This design was run with modified .lib files in place of the original ASAP7 PDK's. Gate delays, capacitances and power were changed (see the excerpt below), so these are not the results of the original ASAP7. The PDK's .lef, .gds and wire RC files are unchanged.

===== src/rtl/pattern_10011_tx.sv =====
// rtl/pattern_10011_tx.sv - serial frame transmitter: sync header, MSB-first payload, idle gap
//
// Ports:
//   clk          rising-edge clock
//   rst          synchronous active-low reset
//   data_in      payload word, captured when valid && ready at a rising edge
//   valid        payload request
//   ready        high only while idle
//   out          registered serial bit stream
//   busy         high while a frame (header, payload or gap) is on out
//   sync_active  high while out carries a header bit
//   done         high while out carries the last payload bit
module pattern_10011_tx #(
    parameter int                DATA_W   = 8,
    parameter int                SYNC_W   = 5,
    parameter logic [SYNC_W-1:0] SYNC_PAT = 5'b10011,
    parameter int                GAP      = 2
) (
    input  logic              clk,
    input  logic              rst,
    input  logic [DATA_W-1:0] data_in,
    input  logic              valid,
    output logic              ready,
    output logic              out,
    output logic              busy,
    output logic              sync_active,
    output logic              done
);

    localparam int MAX_A = (SYNC_W > DATA_W) ? SYNC_W : DATA_W;
    localparam int MAX_V = (MAX_A > GAP) ? MAX_A : GAP;
    localparam int CW    = (MAX_V <= 2) ? 1 : $clog2(MAX_V);

    localparam logic [CW-1:0] SYNC_LAST = CW'(SYNC_W - 1);
    localparam logic [CW-1:0] DATA_LAST = CW'(DATA_W - 1);
    localparam logic [CW-1:0] GAP_LAST  = CW'((GAP > 0) ? GAP - 1 : 0);

    typedef enum logic [1:0] {
        ST_IDLE = 2'd0,
        ST_SYNC = 2'd1,
        ST_DATA = 2'd2,
        ST_GAP  = 2'd3
    } state_t;

    state_t            state_q, state_d;
    logic [CW-1:0]     cnt_q, cnt_d;
    logic [DATA_W-1:0] shift_q, shift_d;
    logic              out_q, out_d;
    logic              ready_q, ready_d;
    logic              busy_q, busy_d;
    logic              sync_q, sync_d;
    logic              done_q, done_d;

    // State register. Outputs are flopped from the next-state decode so that
    // the first header bit is on out in the cycle right after the handshake.
    always_ff @(posedge clk) begin
        if (!rst) begin
            state_q <= ST_IDLE;
            cnt_q   <= '0;
            shift_q <= '0;
            out_q   <= 1'b0;
            ready_q <= 1'b1;
            busy_q  <= 1'b0;
            sync_q  <= 1'b0;
            done_q  <= 1'b0;
        end else begin
            state_q <= state_d;
            cnt_q   <= cnt_d;
            shift_q <= shift_d;
            out_q   <= out_d;
            ready_q <= ready_d;
            busy_q  <= busy_d;
            sync_q  <= sync_d;
            done_q  <= done_d;
        end
    end

    // Next-state logic
    always_comb begin
        state_d = state_q;
        cnt_d   = cnt_q;
        shift_d = shift_q;
        case (state_q)
            ST_IDLE: begin
                if (valid) begin
                    state_d = ST_SYNC;
                    cnt_d   = SYNC_LAST;
                    shift_d = data_in;
                end
            end
            ST_SYNC: begin
                if (cnt_q == '0) begin
                    state_d = ST_DATA;
                    cnt_d   = DATA_LAST;
                end else begin
                    cnt_d = cnt_q - CW'(1);
                end
            end
            ST_DATA: begin
                // Bit just sent leaves through the MSB.
                shift_d = shift_q << 1;
                if (cnt_q == '0) begin
                    if (GAP == 0) begin
                        state_d = ST_IDLE;
                        cnt_d   = '0;
                    end else begin
                        state_d = ST_GAP;
                        cnt_d   = GAP_LAST;
                    end
                end else begin
                    cnt_d = cnt_q - CW'(1);
                end
            end
            ST_GAP: begin
                if (cnt_q == '0) begin
                    state_d = ST_IDLE;
                    cnt_d   = '0;
                end else begin
                    cnt_d = cnt_q - CW'(1);
                end
            end
            default: begin
                state_d = ST_IDLE;
                cnt_d   = '0;
            end
        endcase
    end

    // Output decode of the upcoming state
    always_comb begin
        out_d   = 1'b0;
        ready_d = 1'b0;
        busy_d  = 1'b0;
        sync_d  = 1'b0;
        done_d  = 1'b0;
        case (state_d)
            ST_IDLE: ready_d = 1'b1;
            ST_SYNC: begin
                out_d  = |(SYNC_PAT & (SYNC_W'(1) << cnt_d));
                busy_d = 1'b1;
                sync_d = 1'b1;
            end
            ST_DATA: begin
                out_d  = shift_d[DATA_W-1];
                busy_d = 1'b1;
                done_d = (cnt_d == '0);
            end
            ST_GAP:  busy_d = 1'b1;
            default: ready_d = 1'b1;
        endcase
    end

    assign ready       = ready_q;
    assign out         = out_q;
    assign busy        = busy_q;
    assign sync_active = sync_q;
    assign done        = done_q;

endmodule


===== config.mk =====
export PLATFORM = asap7
export DESIGN_NAME = pattern_10011_tx
export DESIGN_NICKNAME = d
export VERILOG_FILES = /design/src/rtl/pattern_10011_tx.sv
export SDC_FILE = /design/constraint.sdc
export NUM_CORES = 1
export LEC_CHECK = 0
export ABC_AREA = 1
export ABC_CLOCK_PERIOD_IN_PS = 400
export BUFFER_PORTS_ARGS = -buffer_cell BUFx3_ASAP7_75t_R
export CORE_MARGIN = 1
export CORE_UTILIZATION = 50
export CORNER = TC
export DETAILED_ROUTE_END_ITERATION = 8
export PLACE_DENSITY_LB_ADDON = 0.08
export SLEW_MARGIN = 20
export SYNTH_ARGS = -nofsm -noshare
export SYNTH_HDL_FRONTEND = slang
export SYNTH_SLANG_ARGS = --single-unit
export TC_NLDM_LIB_FILES = /design/modified/asap7sc7p5t_AO_RVT_TT_nldm_211120.lib /design/modified/asap7sc7p5t_INVBUF_RVT_TT_nldm_220122.lib /design/modified/asap7sc7p5t_OA_RVT_TT_nldm_211120.lib /design/modified/asap7sc7p5t_SIMPLE_RVT_TT_nldm_211120.lib /design/modified/asap7sc7p5t_SEQ_RVT_TT_nldm_220123.lib
export TNS_END_PERCENT = 30

===== constraint.sdc =====
# times in ps, capacitances in fF
create_clock -name clk -period 400 [get_ports clk]
set_clock_uncertainty 15 [all_clocks]
set_input_delay 20 -clock clk [delete_from_list [all_inputs] [get_ports clk]]
set_output_delay 20 -clock clk [all_outputs]
set_load 2 [all_outputs]

===== asap7_excerpts/config.mk =====
# Excerpt of asap7/config.mk
# The design's config.mk overrides what is set with ?=.
export DONT_USE_CELLS          = *x1p*_ASAP7* *xp*_ASAP7*
export DONT_USE_CELLS          += SDF* ICG*
export IO_PLACER_H             ?= M4
export IO_PLACER_V             ?= M5
export PLACE_DENSITY ?= 0.60
export MIN_ROUTING_LAYER       ?= M2
export MIN_CLK_ROUTING_LAYER   ?= M4
export MAX_ROUTING_LAYER       ?= M7

===== asap7_excerpts/tech.lef =====
# Excerpt of asap7/lef/asap7_tech_1x_201209.lef
LAYER M1
  TYPE ROUTING ;
  DIRECTION VERTICAL ;
  PITCH 0.036 ;
  WIDTH 0.018 ;
END M1
LAYER M2
  TYPE ROUTING ;
  DIRECTION HORIZONTAL ;
  WIDTH 0.018 ;
  PITCH 0.045 0.036 ;
END M2
LAYER M3
  TYPE ROUTING ;
  DIRECTION VERTICAL ;
  PITCH 0.036 ;
  WIDTH 0.018 ;
END M3
LAYER M4
  TYPE ROUTING ;
  DIRECTION HORIZONTAL ;
  PITCH 0.048 ;
  WIDTH 0.024 ;
END M4
LAYER M5
  TYPE ROUTING ;
  DIRECTION VERTICAL ;
  PITCH 0.048 ;
  WIDTH 0.024 ;
END M5
LAYER M6
  TYPE ROUTING ;
  DIRECTION HORIZONTAL ;
  PITCH 0.064 ;
  WIDTH 0.032 ;
END M6
LAYER M7
  TYPE ROUTING ;
  DIRECTION VERTICAL ;
  PITCH 0.064 ;
  WIDTH 0.032 ;
  TYPE ROUTING ;
  DIRECTION VERTICAL ;
END M7
# Excerpt of asap7/lef/asap7sc7p5t_28_R_1x_220121a.lef
SITE asap7sc7p5t
  CLASS CORE ;
  SIZE 0.054 BY 0.270 ;
END asap7sc7p5t

===== asap7_excerpts/setRC.tcl =====
# Excerpt of asap7/setRC.tcl
# Resistance in kohm and capacitance in fF, per um of wire. Final timing uses extracted values instead.
set_layer_rc -layer M2 -resistance 4.62311E-02 -capacitance 1.84542E-01
set_layer_rc -layer M3 -resistance 3.63251E-02 -capacitance 1.53955E-01
set_layer_rc -layer M4 -resistance 2.03083E-02 -capacitance 1.89434E-01
set_layer_rc -layer M5 -resistance 1.93005E-02 -capacitance 1.71593E-01
set_layer_rc -layer M6 -resistance 1.18619E-02 -capacitance 1.76146E-01
set_layer_rc -layer M7 -resistance 1.25311E-02 -capacitance 1.47030E-01
set_wire_rc -signal -resistance 3.23151E-02 -capacitance 1.73323E-01
set_wire_rc -clock -resistance 5.13971E-02 -capacitance 1.44549E-01

===== asap7_excerpts/modified/cells.lib =====
/* Modified .lib (not the original ASAP7 values) */
/* An excerpt, not the whole library; the values are the modified ones that the flow read. It holds,
   for a selection of cell families, the type with the most total area after synthesis of run 1.
   Some cells of the worst setup path after layout of run 1 are included. Some of that path's arcs
   have their delay table, with only the index points near the path's slews and loads. Of an arc's
   conditions, only those that set its delay on the path are kept. The other tables are samples, cut
   to their first index points. Units and nominal conditions, the same in each file, are given once.
   Other cells, attributes and tables are omitted. */
/* /design/modified/asap7sc7p5t_AO_RVT_TT_nldm_211120.lib (modified) */
library (asap7sc7p5t_AO_RVT_TT_nldm_211120) {
  delay_model : table_lookup;
  capacitive_load_unit (1,ff);
  leakage_power_unit : "1pW";
  time_unit : "1ps";
  voltage_unit : "1V";
  nom_voltage : 0.7;
  lu_table_template (delay_template_7x7_x1) {
    variable_1 : input_net_transition;
    variable_2 : total_output_net_capacitance;
  }
  power_lut_template (power_template_7x7_x1) {
    variable_1 : input_transition_time;
    variable_2 : total_output_net_capacitance;
  }
  cell (AOI21x1_ASAP7_75t_R) {
    area : 0.11664;
    pin (Y) {
      direction : output;
      function : "(!A1 * !B) + (!A2 * !B)";
      max_capacitance : 23.04;
      timing () {
        related_pin : "B";
        timing_sense : negative_unate;
        timing_type : combinational;
        when : "(A1 * !A2)";
        cell_rise (delay_template_7x7_x1) {
          index_1 ("5, 10");
          index_2 ("0.72, 1.44");
          values ( \
            "9.55677, 12.2478", \
            "10.9313, 13.6712" \
          );
        }
      }
    }
    pin (A1) {
      direction : input;
      capacitance : 1.2349;
      rise_capacitance : 1.2197;
      fall_capacitance : 1.2349;
    }
    pin (A2) {
      direction : input;
      capacitance : 1.06925;
      rise_capacitance : 1.06925;
      fall_capacitance : 1.06834;
    }
    pin (B) {
      direction : input;
      capacitance : 1.25915;
      rise_capacitance : 1.25915;
      fall_capacitance : 1.25696;
    }
  }
  cell (AOI22x1_ASAP7_75t_R) {
    area : 0.1458;
    leakage_power () {
      value : 132.257;
    }
    pin (Y) {
      direction : output;
      function : "(!A1 * !B1) + (!A1 * !B2) + (!A2 * !B1) + (!A2 * !B2)";
      max_capacitance : 46.08;
      internal_power () {
        related_pin : "B2";
        when : "(!A1 * !A2 * B1)";
        rise_power (power_template_7x7_x1) {
          index_1 ("5, 10");
          index_2 ("0.72, 1.44");
          values ( \
            "0.491992, 0.496634", \
            "0.482525, 0.48827" \
          );
        }
      }
    }
    pin (A1) {
      direction : input;
      capacitance : 1.18909;
      rise_capacitance : 1.18909;
      fall_capacitance : 1.1696;
    }
    pin (A2) {
      direction : input;
      capacitance : 1.33807;
      rise_capacitance : 1.33801;
      fall_capacitance : 1.33807;
    }
    pin (B1) {
      direction : input;
      capacitance : 1.08498;
      rise_capacitance : 1.08498;
      fall_capacitance : 1.08393;
    }
    pin (B2) {
      direction : input;
      capacitance : 1.2447;
      rise_capacitance : 1.22915;
      fall_capacitance : 1.2447;
    }
  }
}
/* /design/modified/asap7sc7p5t_INVBUF_RVT_TT_nldm_220122.lib (modified) */
library (asap7sc7p5t_INVBUF_RVT_TT_nldm_211120) {
  lu_table_template (delay_template_7x7_x1) {
    variable_1 : input_net_transition;
    variable_2 : total_output_net_capacitance;
  }
  cell (BUFx12f_ASAP7_75t_R) {
    area : 0.26244;
    leakage_power () {
      value : 769.432;
    }
    pin (Y) {
      direction : output;
      function : "A";
      max_capacitance : 368.64;
      timing () {
        related_pin : "A";
        timing_sense : positive_unate;
        timing_type : combinational;
        cell_rise (delay_template_7x7_x1) {
          index_1 ("5, 10");
          index_2 ("5.76, 11.52");
          values ( \
            "14.7306, 17.2419", \
            "16.4522, 18.9606" \
          );
        }
      }
    }
    pin (A) {
      direction : input;
      capacitance : 3.46746;
      rise_capacitance : 3.46746;
      fall_capacitance : 3.46529;
    }
  }
  cell (INVx1_ASAP7_75t_R) {
    area : 0.04374;
    leakage_power () {
      value : 30.1837;
    }
    pin (Y) {
      direction : output;
      function : "!A";
      max_capacitance : 46.08;
    }
    pin (A) {
      direction : input;
      capacitance : 0.911294;
      rise_capacitance : 0.911294;
      fall_capacitance : 0.910881;
    }
  }
  cell (INVx4_ASAP7_75t_R) {
    area : 0.08748;
    pin (Y) {
      direction : output;
      function : "!A";
      max_capacitance : 184.32;
      timing () {
        related_pin : "A";
        timing_sense : negative_unate;
        timing_type : combinational;
        cell_rise (delay_template_7x7_x1) {
          index_1 ("40, 80");
          index_2 ("5.76, 11.52, 23.04");
          values ( \
            "17.3776, 24.1046, 34.4756", \
            "23.4933, 32.8826, 46.49" \
          );
        }
      }
    }
    pin (A) {
      direction : input;
      capacitance : 3.43458;
      rise_capacitance : 3.43407;
      fall_capacitance : 3.43458;
    }
  }
}
/* /design/modified/asap7sc7p5t_OA_RVT_TT_nldm_211120.lib (modified) */
library (asap7sc7p5t_OA_RVT_TT_nldm_211120) {
  lu_table_template (delay_template_7x7_x1) {
    variable_1 : input_net_transition;
    variable_2 : total_output_net_capacitance;
  }
  cell (OA21x2_ASAP7_75t_R) {
    area : 0.10206;
    leakage_power () {
      value : 133.367;
    }
    pin (Y) {
      direction : output;
      function : "(A1 * B) + (A2 * B)";
      max_capacitance : 92.16;
      timing () {
        related_pin : "A1";
        timing_sense : positive_unate;
        timing_type : combinational;
        cell_rise (delay_template_7x7_x1) {
          index_1 ("5, 10");
          index_2 ("1.44, 2.88, 5.76");
          values ( \
            "16.1969, 19.0288, 23.944", \
            "17.3647, 20.1947, 25.1038" \
          );
        }
      }
    }
    pin (A1) {
      direction : input;
      capacitance : 0.809839;
      rise_capacitance : 0.798832;
      fall_capacitance : 0.809839;
    }
    pin (A2) {
      direction : input;
      capacitance : 0.853941;
      rise_capacitance : 0.852529;
      fall_capacitance : 0.853941;
    }
    pin (B) {
      direction : input;
      capacitance : 0.836075;
      rise_capacitance : 0.836075;
      fall_capacitance : 0.825062;
    }
  }
}
/* /design/modified/asap7sc7p5t_SIMPLE_RVT_TT_nldm_211120.lib (modified) */
library (asap7sc7p5t_SIMPLE_RVT_TT_nldm_211120) {
  lu_table_template (delay_template_7x7_x1) {
    variable_1 : input_net_transition;
    variable_2 : total_output_net_capacitance;
  }
  power_lut_template (power_template_7x7_x1) {
    variable_1 : input_transition_time;
    variable_2 : total_output_net_capacitance;
  }
  cell (AND2x2_ASAP7_75t_R) {
    area : 0.08748;
    leakage_power () {
      value : 67.4037;
    }
    pin (Y) {
      direction : output;
      function : "(A * B)";
      max_capacitance : 92.16;
      timing () {
        related_pin : "B";
        timing_sense : positive_unate;
        timing_type : combinational;
        cell_fall (delay_template_7x7_x1) {
          index_1 ("5, 10");
          index_2 ("1.44, 2.88");
          values ( \
            "12.1649, 14.1453", \
            "13.2467, 15.2381" \
          );
        }
      }
    }
    pin (A) {
      direction : input;
      capacitance : 0.65249;
      rise_capacitance : 0.65249;
      fall_capacitance : 0.634639;
    }
    pin (B) {
      direction : input;
      capacitance : 0.710535;
      rise_capacitance : 0.710134;
      fall_capacitance : 0.710535;
    }
  }
  cell (NAND2x1_ASAP7_75t_R) {
    area : 0.08748;
    leakage_power () {
      value : 88.4984;
    }
    pin (Y) {
      direction : output;
      function : "(!A) + (!B)";
      max_capacitance : 46.08;
      timing () {
        related_pin : "A";
        timing_sense : negative_unate;
        timing_type : combinational;
        cell_rise (delay_template_7x7_x1) {
          index_1 ("20, 40, 80");
          index_2 ("2.88, 5.76");
          values ( \
            "14.0152, 20.5528", \
            "18.3228, 24.9213", \
            "25.0527, 33.2577" \
          );
        }
      }
      internal_power () {
        related_pin : "B";
        rise_power (power_template_7x7_x1) {
          index_1 ("5, 10");
          index_2 ("0.72, 1.44");
          values ( \
            "0.155116, 0.161286", \
            "0.149014, 0.153848" \
          );
        }
      }
    }
    pin (A) {
      direction : input;
      capacitance : 1.0793;
      rise_capacitance : 1.0793;
      fall_capacitance : 1.03983;
    }
    pin (B) {
      direction : input;
      capacitance : 1.07946;
      rise_capacitance : 1.07784;
      fall_capacitance : 1.07946;
    }
  }
  cell (NOR2x1_ASAP7_75t_R) {
    area : 0.08748;
    leakage_power () {
      value : 77.139;
    }
    pin (Y) {
      direction : output;
      function : "(!A * !B)";
      max_capacitance : 46.08;
    }
    pin (A) {
      direction : input;
      capacitance : 1.49203;
      rise_capacitance : 1.43598;
      fall_capacitance : 1.49203;
    }
    pin (B) {
      direction : input;
      capacitance : 1.5156;
      rise_capacitance : 1.5156;
      fall_capacitance : 1.51192;
    }
  }
  cell (NOR2x2_ASAP7_75t_R) {
    area : 0.1458;
    pin (Y) {
      direction : output;
      function : "(!A * !B)";
      max_capacitance : 92.16;
      timing () {
        related_pin : "B";
        timing_sense : negative_unate;
        timing_type : combinational;
        cell_fall (delay_template_7x7_x1) {
          index_1 ("20, 40");
          index_2 ("2.88, 5.76, 11.52");
          values ( \
            "10.1626, 13.6113, 20.0179", \
            "13.4242, 17.9131, 24.8931" \
          );
        }
      }
    }
    pin (A) {
      direction : input;
      capacitance : 2.87688;
      rise_capacitance : 2.77533;
      fall_capacitance : 2.87688;
    }
    pin (B) {
      direction : input;
      capacitance : 3.05574;
      rise_capacitance : 3.05574;
      fall_capacitance : 3.04484;
    }
  }
  cell (OR3x1_ASAP7_75t_R) {
    area : 0.08748;
    leakage_power () {
      value : 69.1505;
    }
    pin (Y) {
      direction : output;
      function : "(A) + (B) + (C)";
      max_capacitance : 46.08;
      timing () {
        related_pin : "A";
        timing_sense : positive_unate;
        timing_type : combinational;
        cell_rise (delay_template_7x7_x1) {
          index_1 ("5, 10");
          index_2 ("0.72, 1.44");
          values ( \
            "9.31329, 11.4555", \
            "10.4863, 12.6244" \
          );
        }
      }
    }
    pin (A) {
      direction : input;
      capacitance : 0.828113;
      rise_capacitance : 0.828113;
      fall_capacitance : 0.825177;
    }
    pin (B) {
      direction : input;
      capacitance : 0.774287;
      rise_capacitance : 0.75844;
      fall_capacitance : 0.774287;
    }
    pin (C) {
      direction : input;
      capacitance : 0.774687;
      rise_capacitance : 0.757362;
      fall_capacitance : 0.774687;
    }
  }
  cell (XOR2x1_ASAP7_75t_R) {
    area : 0.17496;
    leakage_power () {
      value : 111.394;
    }
    pin (Y) {
      direction : output;
      function : "(A * !B) + (!A * B)";
      max_capacitance : 46.08;
      timing () {
        related_pin : "A";
        timing_sense : positive_unate;
        timing_type : combinational;
        when : "!B";
        cell_rise (delay_template_7x7_x1) {
          index_1 ("5, 10");
          index_2 ("0.72, 1.44");
          values ( \
            "14.0954, 16.6807", \
            "15.4975, 18.0321" \
          );
        }
      }
    }
    pin (A) {
      direction : input;
      capacitance : 1.53419;
      rise_capacitance : 1.53419;
      fall_capacitance : 1.51781;
    }
    pin (B) {
      direction : input;
      capacitance : 1.53781;
      rise_capacitance : 1.53781;
      fall_capacitance : 1.49561;
    }
  }
}
/* /design/modified/asap7sc7p5t_SEQ_RVT_TT_nldm_220123.lib (modified) */
library (asap7sc7p5t_SEQ_RVT_TT_nldm_220123) {
  lu_table_template (delay_template_7x7) {
    variable_1 : input_net_transition;
    variable_2 : total_output_net_capacitance;
  }
  power_lut_template (passive_power_template_7x1) {
    variable_1 : input_transition_time;
  }
  cell (DFFHQNx1_ASAP7_75t_R) {
    area : 0.2916;
    leakage_power () {
      value : 128.653;
    }
    pin (QN) {
      direction : output;
      function : "IQN";
      max_capacitance : 46.08;
      timing () {
        related_pin : "CLK";
        timing_sense : non_unate;
        timing_type : rising_edge;
        cell_fall (delay_template_7x7) {
          index_1 ("40, 80, 160");
          index_2 ("2.88, 5.76, 11.52");
          values ( \
            "44.5325, 52.489, 65.7043", \
            "49.4868, 57.4481, 70.6579", \
            "56.1624, 64.1242, 77.344" \
          );
        }
      }
    }
    pin (CLK) {
      direction : input;
      capacitance : 0.68362;
      rise_capacitance : 0.683232;
      fall_capacitance : 0.68362;
      internal_power () {
        when : "(!D * !QN)";
        fall_power (passive_power_template_7x1) {
          index_1 ("5, 10, 20");
          values ( \
            "0.56236, 0.558997, 0.553216" \
          );
        }
      }
    }
    pin (D) {
      direction : input;
      capacitance : 0.804704;
      rise_capacitance : 0.804704;
      fall_capacitance : 0.800217;
    }
    ff (IQN,IQNN) {
      clocked_on : "CLK";
      next_state : "!D";
    }
  }
}

# results with the modified .lib
; Yosys cells after proc, flatten, opt, wreduce, memory -nomap -nowiden
; Index checks and enable logic that the tools add are counted.
[op_classes]
n_addsub = 1
n_eq_ne = 7
shift = 1
muxes = 16
reduce_logical = 9
[ops]
columns = operator, count
row1 = case mux 8 bit (2 select lines), 1
row2 = two-way mux 3 bit, 4
row3 = case mux 3 bit (4 select lines), 1
row4 = == test 2 bit (second input constant), 4
row5 = two-way mux 2 bit, 4
row6 = two-way mux 8 bit, 1
row7 = case mux 2 bit (4 select lines), 1
row8 = zero test 3 bit, 2
row9 = OR reduction 3 bit, 2
row10 = left shift 1 x 3 -> 5 bit (first input constant), 1
row11 = == test 2 x 1 -> 1 bit (second input constant), 2
row12 = zero test 2 bit, 2
row13 = AND reduction 2 bit, 2
row14 = two-way mux 1 bit, 3
row15 = subtractor 3 x 1 -> 3 bit (second input constant), 1
row16 = != test 2 bit (second input constant), 1
row17 = case mux 1 bit (2 select lines), 1
row18 = nonzero test 2 bit, 1
[totals]
reg_bits = 18
input_bits = 11
out_inout_bits = 5
word_cells = 43

; Depth between registers and ports, before layout
; Gate-level depths: netlist of run 1.
[depth]
ltp_word = 6
mapped_depth = 8

; Least setup slack after synthesis of run 1
; No wires, ideal clock.
[synth_path]
kind = register to register
startpoint = register state_q[0]
endpoint = register out_q, in the netlist out
arrival_ps = 156.8
required_time_ps = 371.8
setup_slack_ps = 215.0
path_stages_with_launch = 9
synth_period_minus_slack_ps = 185.0
cell_sequence = DFFHQNx1 > INVx4 > NOR2x2 > NAND2x1 > NAND3x2 > INVx2 > NAND2x1 > AND2x2 > AOI21x1
[synth_via]
elab_chain_cells = 5
word_cells_on_any_way = 16
[synth_lines]
columns = item, line_no
row1 = start: declaration, 45  ; state_t state_q, state_d;
row2 = start signal: assignment, 67  ; state_q <= state_d;
row3 = "== test 2 bit, or another cell as far along", 83  ; case (state_q)
row4 = case mux 3 bit (4 select lines), 83
row5 = left shift 1 x 3 -> 5 bit, 139  ; out_d = |(SYNC_PAT & (SYNC_W'(1) << cnt_d));
row6 = OR reduction 3 bit, 139
row7 = case mux 1 bit (2 select lines) (*), 136  ; case (state_d)
row8 = end signal: assignment, 70  ; out_q <= out_d;
row9 = end: declaration, 48  ; logic out_q, out_d;
; Every way passes the cells marked *; elsewhere a longest branch is shown, timed or not.
; A chain may end at the register's enable or synchronous reset.

; Worst setup path after layout of run 1
; Ends and elaborated chain as after synthesis.

; Cells and area after synthesis of run 1, for the excerpt's cell types
[synth_cell_usage]
columns = cell_type, count, total_area_um2
row1 = DFFHQNx1, 18, 5.249
row2 = NAND2x1, 21, 1.837
row3 = AOI22x1, 6, 0.875
row4 = NOR2x1, 10, 0.875
row5 = INVx1, 16, 0.700
row6 = AND2x2, 7, 0.612
row7 = OA21x2, 6, 0.612
row8 = OR3x1, 5, 0.437
row9 = AOI21x1, 3, 0.350
row10 = BUFx12f, 1, 0.262
row11 = XOR2x1, 1, 0.175
row12 = NOR2x2, 1, 0.146
row13 = INVx4, 1, 0.087
row14 = other types (12), 19, 2.406
row15 = total, 115, 14.624

; Slew, load and delay along the final worst setup path of run 1
; Extracted parasitics: loads include the wires, and delays are computed at the effective capacitance, not at the whole load.
[layout_launch]
kind = register to register
launch_clock_arrival_ps = 50.4
[layout_arcs]
columns = cell_type, arc, edge_in_out, wire_delay_in_ps, input_slew_ps, fanout, load_fF, arc_delay_ps, out_arrival_ps
row1 = DFFHQNx1, CLK -> QN, rise -> fall, 0.0, 40.5, 6, 9.84, 61.7, 112.1
row2 = INVx4, A -> Y, fall -> rise, 0.2, 53.4, 7, 9.23, 23.5, 135.8
row3 = NOR2x2, B -> Y, rise -> fall, 1.1, 30.7, 7, 9.64, 19.8, 156.6
row4 = NAND2x1, A -> Y, fall -> rise, 0.3, 36.1, 1, 2.94, 17.5, 174.5
row5 = NAND3x2, A -> Y, rise -> fall, 0.2, 21.0, 5, 7.14, 11.3, 186.0
row6 = INVx2, A -> Y, fall -> rise, 0.9, 17.5, 2, 1.92, 9.9, 196.7
row7 = NAND2x1, A -> Y, rise -> fall, 0.1, 11.4, 1, 0.73, 5.2, 202.0
row8 = AND2x2, B -> Y, fall -> fall, 0.0, 8.3, 1, 1.29, 12.6, 214.7
row9 = AOI21x1, B -> Y, fall -> rise, 0.1, 6.1, 1, 0.86, 10.4, 225.1
[layout_path_end]
arrival_ps = 225.2
required_time_ps = 425.9
setup_slack_ps = 200.7

# results with the modified .lib
==> flow_metrics.py, run 1 <==
metrics = {
    "timing": {
        "rsz0062_at_grt": "no",
        "finalMaxSlewViolations": 0,
        "finalCriticalPeriod_ps": 199,
        "tightest_slew_ps": 70.6,
        "fmax_mhz": 5020,
        "relSlewSlack_pct": 77.9,
        "setup_viol": 0,
        "hold_viol": 0,
        "finalSetupTns_ps": 0,
        "fin_crit_sh_pct": 49.8,
        "setup_slack_ps": 201,
    },
    "global_routing": {
        "grt_pass1_wl_um": 398,
        "grt.overflow.total": 0,
        "grt_start_max_net_pins": 11,
        "grt_pass1_vias": 1013,
        "track_usage_pct": 5.88,
    },
    "logic_synthesis": {
        "ys_types": 25,
        "synthFlopType": "DFFHQNx1",
        "synth.area.top_cells": "DFFHQNx1 36%, NAND2x1 13%, AOI22x1 6.0%, NOR2x1 6.0%, INVx1 4.8%",
        "ys_warn_count": 1,
        "syn_area_um2": 14.6,
        "syn_avg_cell_area_um2": 0.127,
        "syn-num-nets": 126,
        "ys_seq_elements": 18,
        "synth_top_area_share_pct": 35.9,
        "ys_seq_area_share_pct": 35.9,
        "syn-instance-count": 115,
        "post-synth-top-area-cell": "DFFHQNx1",
        "synth_common_cells": "21 x NAND2x1, 18 x DFFHQNx1, 16 x INVx1",
        "ys_async_sr_fraction_pct": 0,
        "synth_most_common_cell": "NAND2x1",
    },
    "power": {
        "power_density_mw_per_mm2": 18800,
        "clockPowerShare_pct": 11.0,
        "total_switching_power_uw": 173,
        "swShare_pct": 49.6,
        "intPower_uw": 176,
        "p_total_uw": 349,
        "share_seq_of_total_power_pct": 31.0,
        "p_comb_share_pct": 58.0,
        "peakVddDrop_v": 0.00763,
        "p_leak_uw": 0.0111,
    },
    "worst_setup_path": {
        "crit_type": "reg -> reg",
        "crit_family": "simple AND/OR/NAND/NOR gates",
        "cp-end-kind": "register",
        "crit_cells": 8,
        "worstPathMaxFanout": 7,
        "start_kind": "register",
        "worstPathRequired_ps": 426,
        "cpPeakStageDelay_ps": 62,
        "crit_buf_inv": 2,
        "cpMaxStageDelayCell": "DFFHQNx1",
        "cp.arrival_ps": 225,
        "worstPathCellList": "INVx4 -> NOR2x2 -> NAND2x1 -> NAND3x2 -> INVx2 -> NAND2x1 -> AND2x2 -> AOI21x1",
        "cp_common_cell": "NAND2x1",
        "reg2reg_depth": 8,
    },
    "floorplanning": {
        "dieArea_um2": 54.9,
        "die_w_um": 7.41,
        "core_area_um2": 27.4,
        "die_y_um": 7.41,
        "io_pins": 16,
        "initial_core_util_pct": 53.3,
        "std_cell_rows": 19,
    },
    "job": {
        "drv_cap": 0,
    },
    "clock_tree": {
        "cts.repair.resized": 0,
        "cts_root_buffer": "BUFx2",
        "clkTransAtPathRegs_ps": 41,
        "clk_path_buf_depth": 2,
        "numCtsBuffers": 3,
        "cts_tree": "done",
        "clock_latency_ps": 50,
        "htreeDepth": 1,
        "cts_sinks": 18,
    },
    "status": {
        "status": "complete, no violations",
    },
    "route": {
        "wl_per_cell_um": 1.19,
        "postRouteAntennaNets": 0,
        "drt-initial-drc-count": 14,
        "highest-signal-layer": "M5",
        "drc": 0,
        "dr.pass1.iters": 2,
        "wl_m3_um": 106,
        "route.m4.wl_um": 17,
        "totalWireLength_um": 226,
        "vias": 984,
        "wl_m2_um": 94,
        "via_per_inst": 5.18,
    },
    "place": {
        "place_congestion": 0.485,
        "io_buffers": 15,
        "dpl_cell_area_um2": 16.8,
        "hpwlAfterDp_um": 164,
        "dp_slack_ps": 205,
    },
    "worst_hold_path": {
        "hold_depth": 5,
        "hold_class": "in -> reg",
    },
    "final_layout": {
        "fillers": 159,
        "drive_above_1_share_pct": 40.8,
        "diodes": 0,
        "final_nets": 164,
        "syn_to_final_growth_pct": 26.9,
        "post-route-cell-area_um2": 18.6,
    },
}
-- layout make-up --
class | instances | area, µm² | area share [%]
Clock buffer | 4 | 0.394 | 2.12
Inverter | 21 | 1.06 | 5.73
Multi-Input combinational cell | 75 | 8.05 | 43.4
Sequential cell | 18 | 5.25 | 28.3
Tap cell | 38 | 1.11 | 5.97
Timing Repair Buffer | 34 | 2.70 | 14.5
-- placed cells by master, fill, tap and decap left out, drive strengths merged --
cell,synthesis,layout
BUF,1,38
NAND2,21,21
INV,21,21
DFFHQN,18,18
NOR2,11,11
AND2,8,8
AOI22,6,6
OA21,6,6
OR3,5,5
NAND3,4,4
AOI21,3,3
AND3,3,3
AO21,2,2
OAI21,2,2
XOR2,2,2
XNOR2,1,1
AND4,1,1
-- layer usage --
layer  global-route usage [%]  vias up
M4                       1.76       11
M1                          -      434
M2                       12.1      495
M6                          0        0
M3                       12.1       44
M5                       2.77        0
M7                          0        -
-- stage by stage --
step / cells / utilization [%] / hold WS, ps
after floorplan: 115 / - / 6.95
after global placement: 167 / 61.2 / 31.3
after detailed placement: 167 / 61.2 / 30.8
after CTS: 190 / 67.7 / 4.90
after global routing: 190 / 67.7 / 5.10
final: 190 / 67.7 / 6.56
-- cell families after synthesis --
kind of cell	after synthesis	share of synthesized area, %
compound gates	19	15.4
xor+xnor	3	3.39
buf+inv	22	9.07
flops	18	35.9
simple gates	53	36.3
-- sequential cells by signal, indices dropped and copies added (netlist names) --
name and flops:
ready 1, shift_q 8, state_q 2, busy 1, sync_active 1, out 1, done 1, cnt_q 3
-- final timing paths --
check | from | slack (ps) | to
max | state_q[0]$_SDFF_PN0_ | 201 | out$_SDFF_PN0_
min | valid | 7 | cnt_q[1]$_SDFF_PN0_
max reg2reg | state_q[0]$_SDFF_PN0_ | 201 | out$_SDFF_PN0_
min reg2reg | shift_q[7]$_SDFF_PN0_ | 29 | shift_q[7]$_SDFF_PN0_
-- tightest hold or removal path: cells and delay by family --
kind	cells	cell delay, ps
buffers and inverters	2	32
AND/OR/NAND/NOR	3	33
-- power by group through the flow --
stage / clock [µW] / combinational, µW / sequential [µW]
after floorplan: 0 / 183 / 109
after global placement: 0 / 197 / 111
after detailed placement: 0 / 197 / 111
after CTS: 39.1 / 203 / 108
after global routing: 40.6 / 210 / 109
final: 38.3 / 202 / 108
-- repair_timing --
item | CTS | global route
endpoints found under the hold margin | 14 | 0
setup buffers | 0 | 0
hold buffers | 19 | 0
No activity file was read; power rests on OpenSTA's default activity.
==> run 2: changes to the inputs <==
- ABC_CLOCK_PERIOD_IN_PS: 400 -> 160
- clock period: 400 -> 160 ps (I/O delays scaled with it)
# results with the modified .lib
==> run 2 against run 1 <==
The run now ends with setup timing unresolved. Critical path depth fell by 2. Clock power rose by 150%. Sequential cell count did not move. Highest routed layer unchanged.
==> flow_metrics.py, run 2 (synthesis results as in run 1) <==
metrics = {
    "status": {
        "status": "finished with violations",
        "violations": "setup timing",
    },
    "global_routing": {
        "grt_pass1_wl_um": 415,
        "grt_use_m4_pct": 1.84,
        "grt_start_max_net_pins": 11,
        "track_usage_pct": 6.12,
        "grt.overflow.total": 0,
        "grt_use_m3_pct": 12.1,
        "gr-usage-m2_pct": 13.3,
        "top_usage_layer": "M2",
        "grt_pass1_vias": 1051,
    },
    "clock_tree": {
        "cts_root_buffer": "BUFx2",
        "cts_tree": "done",
        "cts_sinks": 18,
        "clkTransAtPathRegs_ps": 41,
        "clk_path_buf_depth": 2,
        "numCtsBuffers": 3,
        "htreeDepth": 1,
        "clock_latency_ps": 51,
    },
    "final_layout": {
        "final_common_cell": "BUFx2",
        "fillers": 155,
        "largest_reg_flops": 8,
        "final_nets": 177,
        "reg.largest.list": "shift_q (8), cnt_q (3), state_q (2)",
        "top_register": "shift_q",
        "final_cell_mix": "25 x BUFx2, 21 x BUFx3, 20 x NAND2x1",
        "drive_above_1_share_pct": 47.9,
        "diodes": 0,
        "syn_to_final_growth_pct": 36.7,
    },
    "timing": {
        "setup_viol": 13,
        "hold-worst-slack_ps": 2.06,
        "fin_crit_sh_pct": 112,
        "rsz0062_at_grt": "yes",
        "setup_slack_ps": -18.8,
        "fmax_mhz": 5590,
        "finalMaxSlewViolations": 0,
        "tightest_slew_ps": 46.9,
        "finalCriticalPeriod_ps": 179,
        "hold_viol": 0,
        "relSlewSlack_pct": 85.3,
    },
    "place": {
        "io_buffers": 15,
        "dp_slack_ps": -15.7,
        "hpwlAfterDp_um": 175,
        "place_congestion": 0.485,
    },
    "floorplanning": {
        "core_area_um2": 27.4,
        "io_pins": 16,
        "die_w_um": 7.41,
        "dieArea_um2": 54.9,
        "die_y_um": 7.41,
        "std_cell_rows": 19,
        "initial_core_util_pct": 53.3,
    },
    "worst_setup_path": {
        "cp.arrival_ps": 204,
        "worstPathRequired_ps": 185,
        "worstPathCellList": "INVx4 -> OR3x2 -> AND2x4 -> OAI21x1 -> NAND2x1 -> AOI21x1",
        "start_kind": "register",
        "reg2reg_depth": 6,
        "cpPeakStageDelay_ps": 55,
        "cp-end-kind": "register",
        "crit_type": "reg -> reg",
        "worstPathMaxFanout": 7,
        "cpMaxStageDelayCell": "DFFHQNx2",
    },
    "route": {
        "via_per_inst": 5.10,
        "postRouteAntennaNets": 0,
        "drc": 0,
        "dr.pass1.iters": 3,
        "drt-initial-drc-count": 6,
        "vias": 1036,
        "wl_per_cell_um": 1.18,
        "totalWireLength_um": 239,
    },
    "power": {
        "p_leak_uw": 0.0133,
        "peakVddDrop_v": 0.0233,
        "power_density_mw_per_mm2": 47000,
    },
    "worst_hold_path": {
        "hold_class": "in -> reg",
        "hold_depth": 6,
    },
    "job": {
        "drv_cap": 0,
    },
}
## run 2: power by group
| group | leakage (µW) | switching (µW) | internal (µW) | total [µW] |
|---|---|---|---|---|
| Combinational | 0.0105 | 336 | 241 | 578 |
| Clock | 0.000417 | 56.0 | 39.6 | 95.6 |
| Sequential | 0.00232 | 58.1 | 207 | 265 |
| Total | 0.0133 | 451 | 488 | 939 |
## run 2: what timing repair did
| action | CTS | global route |
|---|---|---|
| resized for setup | 1 | 1 |
| setup endpoints to repair | 12 | 14 |
| hold buffers | 22 | 0 |
| setup buffers | 0 | 1 |
| hold endpoints to repair | 17 | 0 |
| pin swaps | 6 | 1 |
## run 2: critical path, delay by kind of cell, from the launching register on
kind | cells | cell delay (ps)
DFF | 1 | 55
AOI/OAI and AO/OA | 2 | 23
buffers and inverters | 1 | 17
and+or+nand+nor | 3 | 55
## run 2: path summary, 6_finish.rpt
check / end / slack [ps] / from
setup / recovery: out$_SDFF_PN0_ / -19 / state_q[0]$_SDFF_PN0_
hold reg to reg: shift_q[7]$_SDFF_PN0_ / 30 / shift_q[7]$_SDFF_PN0_
setup reg to reg: out$_SDFF_PN0_ / -19 / state_q[0]$_SDFF_PN0_
hold / removal: shift_q[0]$_SDFFE_PN0P_ / 2 / data_in[0]
## run 2: area by class of cell
type	instances	area (µm²)	area share (%)
multi-input combinational	75	8.12	40.6
sequential	18	5.28	26.4
timing repair buffer	47	4.02	20.1
tap	38	1.11	5.54
inverter	21	1.06	5.32
clock buffer	4	0.394	1.97
## run 2: per-layer routing
layer | vias up | part of all wire (%) | wire [µm]
M3 | 25 | 49 | 118
M4 | 12 | 5.0 | 12
M6 | 0 | 0 | 0
M5 | 0 | 3.8 | 9
M2 | 541 | 41 | 99
M1 | 458 | - | -
M7 | - | 0 | 0
## run 2: per-stage QoR
stage	power (µW)	cell area [µm²]	cells	TNS (ps)	util (%)
final	939	20.0	203	-148	72.9
after global routing	971	20.0	203	-203	72.9
after CTS	934	19.8	202	-113	72.4
after detailed placement	833	17.8	176	-108	65.0
after global placement	830	17.8	176	-86.5	65.0
after floorplan	736	14.7	115	-81.3	-
==> run 3: changes to the inputs <==
- CTS_BUF_LIST: unset -> BUFx16f_ASAP7_75t_R
- TNS_END_PERCENT: 30 -> 50
# results with the modified .lib
==> run 3 against run 2 <==
The run still ends with setup timing unresolved. Sequential share of layout area grew 0.23 points. Utilization shrank 0.64 points. Via count shrank 3.8%. Global-route usage shrank 0.069 points. Clock power grew 110%. Setup slack gained 10 ps. First-iteration DRC count shrank 67%. Critical endpoint is now shift_q[1]$_SDFFE_PN0P_. Largest power group unchanged. Highest routed layer unchanged.
==> flow_metrics.py, run 3 (synthesis results as in run 1) <==
metrics = {
    "timing": {
        "finalSetupTns_ps": -60.0,
        "setup_viol": 9,
        "finalCriticalPeriod_ps": 169,
        "relSlewSlack_pct": 85.4,
        "setup_slack_ps": -8.75,
        "fin_crit_sh_pct": 105,
        "finalMaxSlewViolations": 0,
        "fmax_mhz": 5930,
        "hold_viol": 0,
        "tightest_slew_ps": 46.6,
        "rsz0062_at_grt": "yes",
    },
    "status": {
        "violations": "setup timing",
        "status": "finished with violations",
    },
    "worst_setup_path": {
        "worstPathMaxFanout": 6,
        "worstPathRequired_ps": 174,
        "start_kind": "register",
        "cp-end-kind": "register",
        "cp.arrival_ps": 183,
        "crit_type": "reg -> reg",
    },
    "job": {
        "drv_cap": 0,
    },
    "route": {
        "totalWireLength_um": 234,
        "wl_per_cell_um": 1.21,
        "drc": 0,
        "vias": 997,
        "via_per_inst": 5.17,
        "drt-initial-drc-count": 2,
        "postRouteAntennaNets": 0,
        "dr.pass1.iters": 2,
        "route.m4.wl_um": 14,
        "wl_m3_um": 113,
        "wl_m2_um": 97,
    },
    "final_layout": {
        "fillers": 144,
        "stdcell_count": 193,
        "drive_above_1_share_pct": 43.9,
        "largest_reg_flops": 8,
        "register_area_um2": 5.28,
        "multiInputGateArea_um2": 8.12,
        "final_nets": 167,
        "post-route-util_pct": 72.2,
        "syn_to_final_growth_pct": 35.5,
        "final_common_cell": "BUFx3",
        "top_register": "shift_q",
        "final_cell_mix": "22 x BUFx3, 20 x NAND2x1, 17 x INVx1",
        "reg.largest.list": "shift_q (8), cnt_q (3), state_q (2)",
        "diodes": 0,
    },
    "global_routing": {
        "track_usage_pct": 6.05,
        "grt_pass1_vias": 1009,
        "grt.overflow.total": 0,
        "grt_pass1_wl_um": 399,
        "grt_start_max_net_pins": 11,
    },
    "clock_tree": {
        "cts_tree": "done",
        "htreeDepth": 1,
        "cts_root_buffer": "BUFx16f",
        "clkTransAtPathRegs_ps": 10,
        "cts_sinks": 18,
        "clk_path_buf_depth": 2,
        "clock_latency_ps": 38,
        "numCtsBuffers": 3,
    },
    "worst_hold_path": {
        "hold_class": "in -> reg",
    },
    "floorplanning": {
        "dieArea_um2": 54.9,
        "die_y_um": 7.41,
        "core_area_um2": 27.4,
        "io_pins": 16,
        "die_w_um": 7.41,
        "initial_core_util_pct": 53.3,
        "std_cell_rows": 19,
    },
    "place": {
        "dp_slack_ps": -15.6,
        "place_congestion": 0.485,
        "io_buffers": 15,
        "dp_cells": 176,
        "hpwlAfterDp_um": 177,
    },
    "power": {
        "peakVddDrop_v": 0.0298,
        "power_density_mw_per_mm2": 52400,
        "p_leak_uw": 0.0136,
    },
}
==> run 3: changes by cell type in the layout (fill, tap and decap cells not counted), sizes merged <==
cell,previous run,this run
INV,21,22
BUF,51,40
==> run 3: cell type report <==
class                      instances  area share [%]
multi-input combinational         75            41.0
timing repair buffer              37            16.3
inverter                          21            5.37
sequential                        18            26.6
clock inverter                     1           0.221
clock buffer                       3            4.86
tap                               38            5.59
==> run 3: critical path: stages (launching register included) <==
cell and delay [ps]:
DFFHQNx2 50, BUFx6f 25, NOR2x2 11, BUFx6f 21
AOI22x1 12, OA21x2 16, NOR2x1 7
==> run 3: per-stage QoR <==
stage | area [µm²] | total power, µW | hold WS [ps]
5_1_grt | 19.8 | 1070 | 1.95
4_1_cts | 19.8 | 1040 | 0.456
2_1_floorplan | 14.7 | 736 | -5.05
3_3_place_gp | 17.8 | 829 | 19.9
3_5_place_dp | 17.8 | 833 | 20.3
6_report | 19.8 | 1040 | 1.06
==> run 3: power breakdown <==
part	total, µW	switching (µW)	internal (µW)
clock	199	71.0	128
sequential	267	56.5	211
combinational	571	335	236
total	1040	463	575
==> run 3: worst paths after layout <==
path	to	slack, ps	from	cells past startpoint
worst min-delay path	state_q[0]$_SDFF_PN0_	1	rst	3
worst min register to register	shift_q[7]$_SDFF_PN0_	31	shift_q[7]$_SDFF_PN0_	2
worst max-delay path	shift_q[1]$_SDFFE_PN0P_	-9	state_q[1]$_SDFF_PN0_	6
worst max register to register	shift_q[1]$_SDFFE_PN0P_	-9	state_q[1]$_SDFF_PN0_	6
==> run 3: timing repair <==
| action | 4_1_cts | 5_1_grt |
|---|---|---|
| pin swaps | 5 | 1 |
| endpoints found under the hold margin | 13 | 0 |
| hold buffers | 12 | 0 |
| resized for setup | 1 | 0 |
| setup endpoints to repair | 11 | 10 |
| setup buffers | 1 | 0 |
==> run 3: metal layers <==
layer  global-route usage (%)  up-vias  share of wire (%)
M7                          0        -                  0
M5                       2.53        0                3.8
M6                          0        0                  0
M2                       12.3      506                 41
M1                          -      438                  -
M4                       2.00       12                6.0
M3                       12.7       41                 48
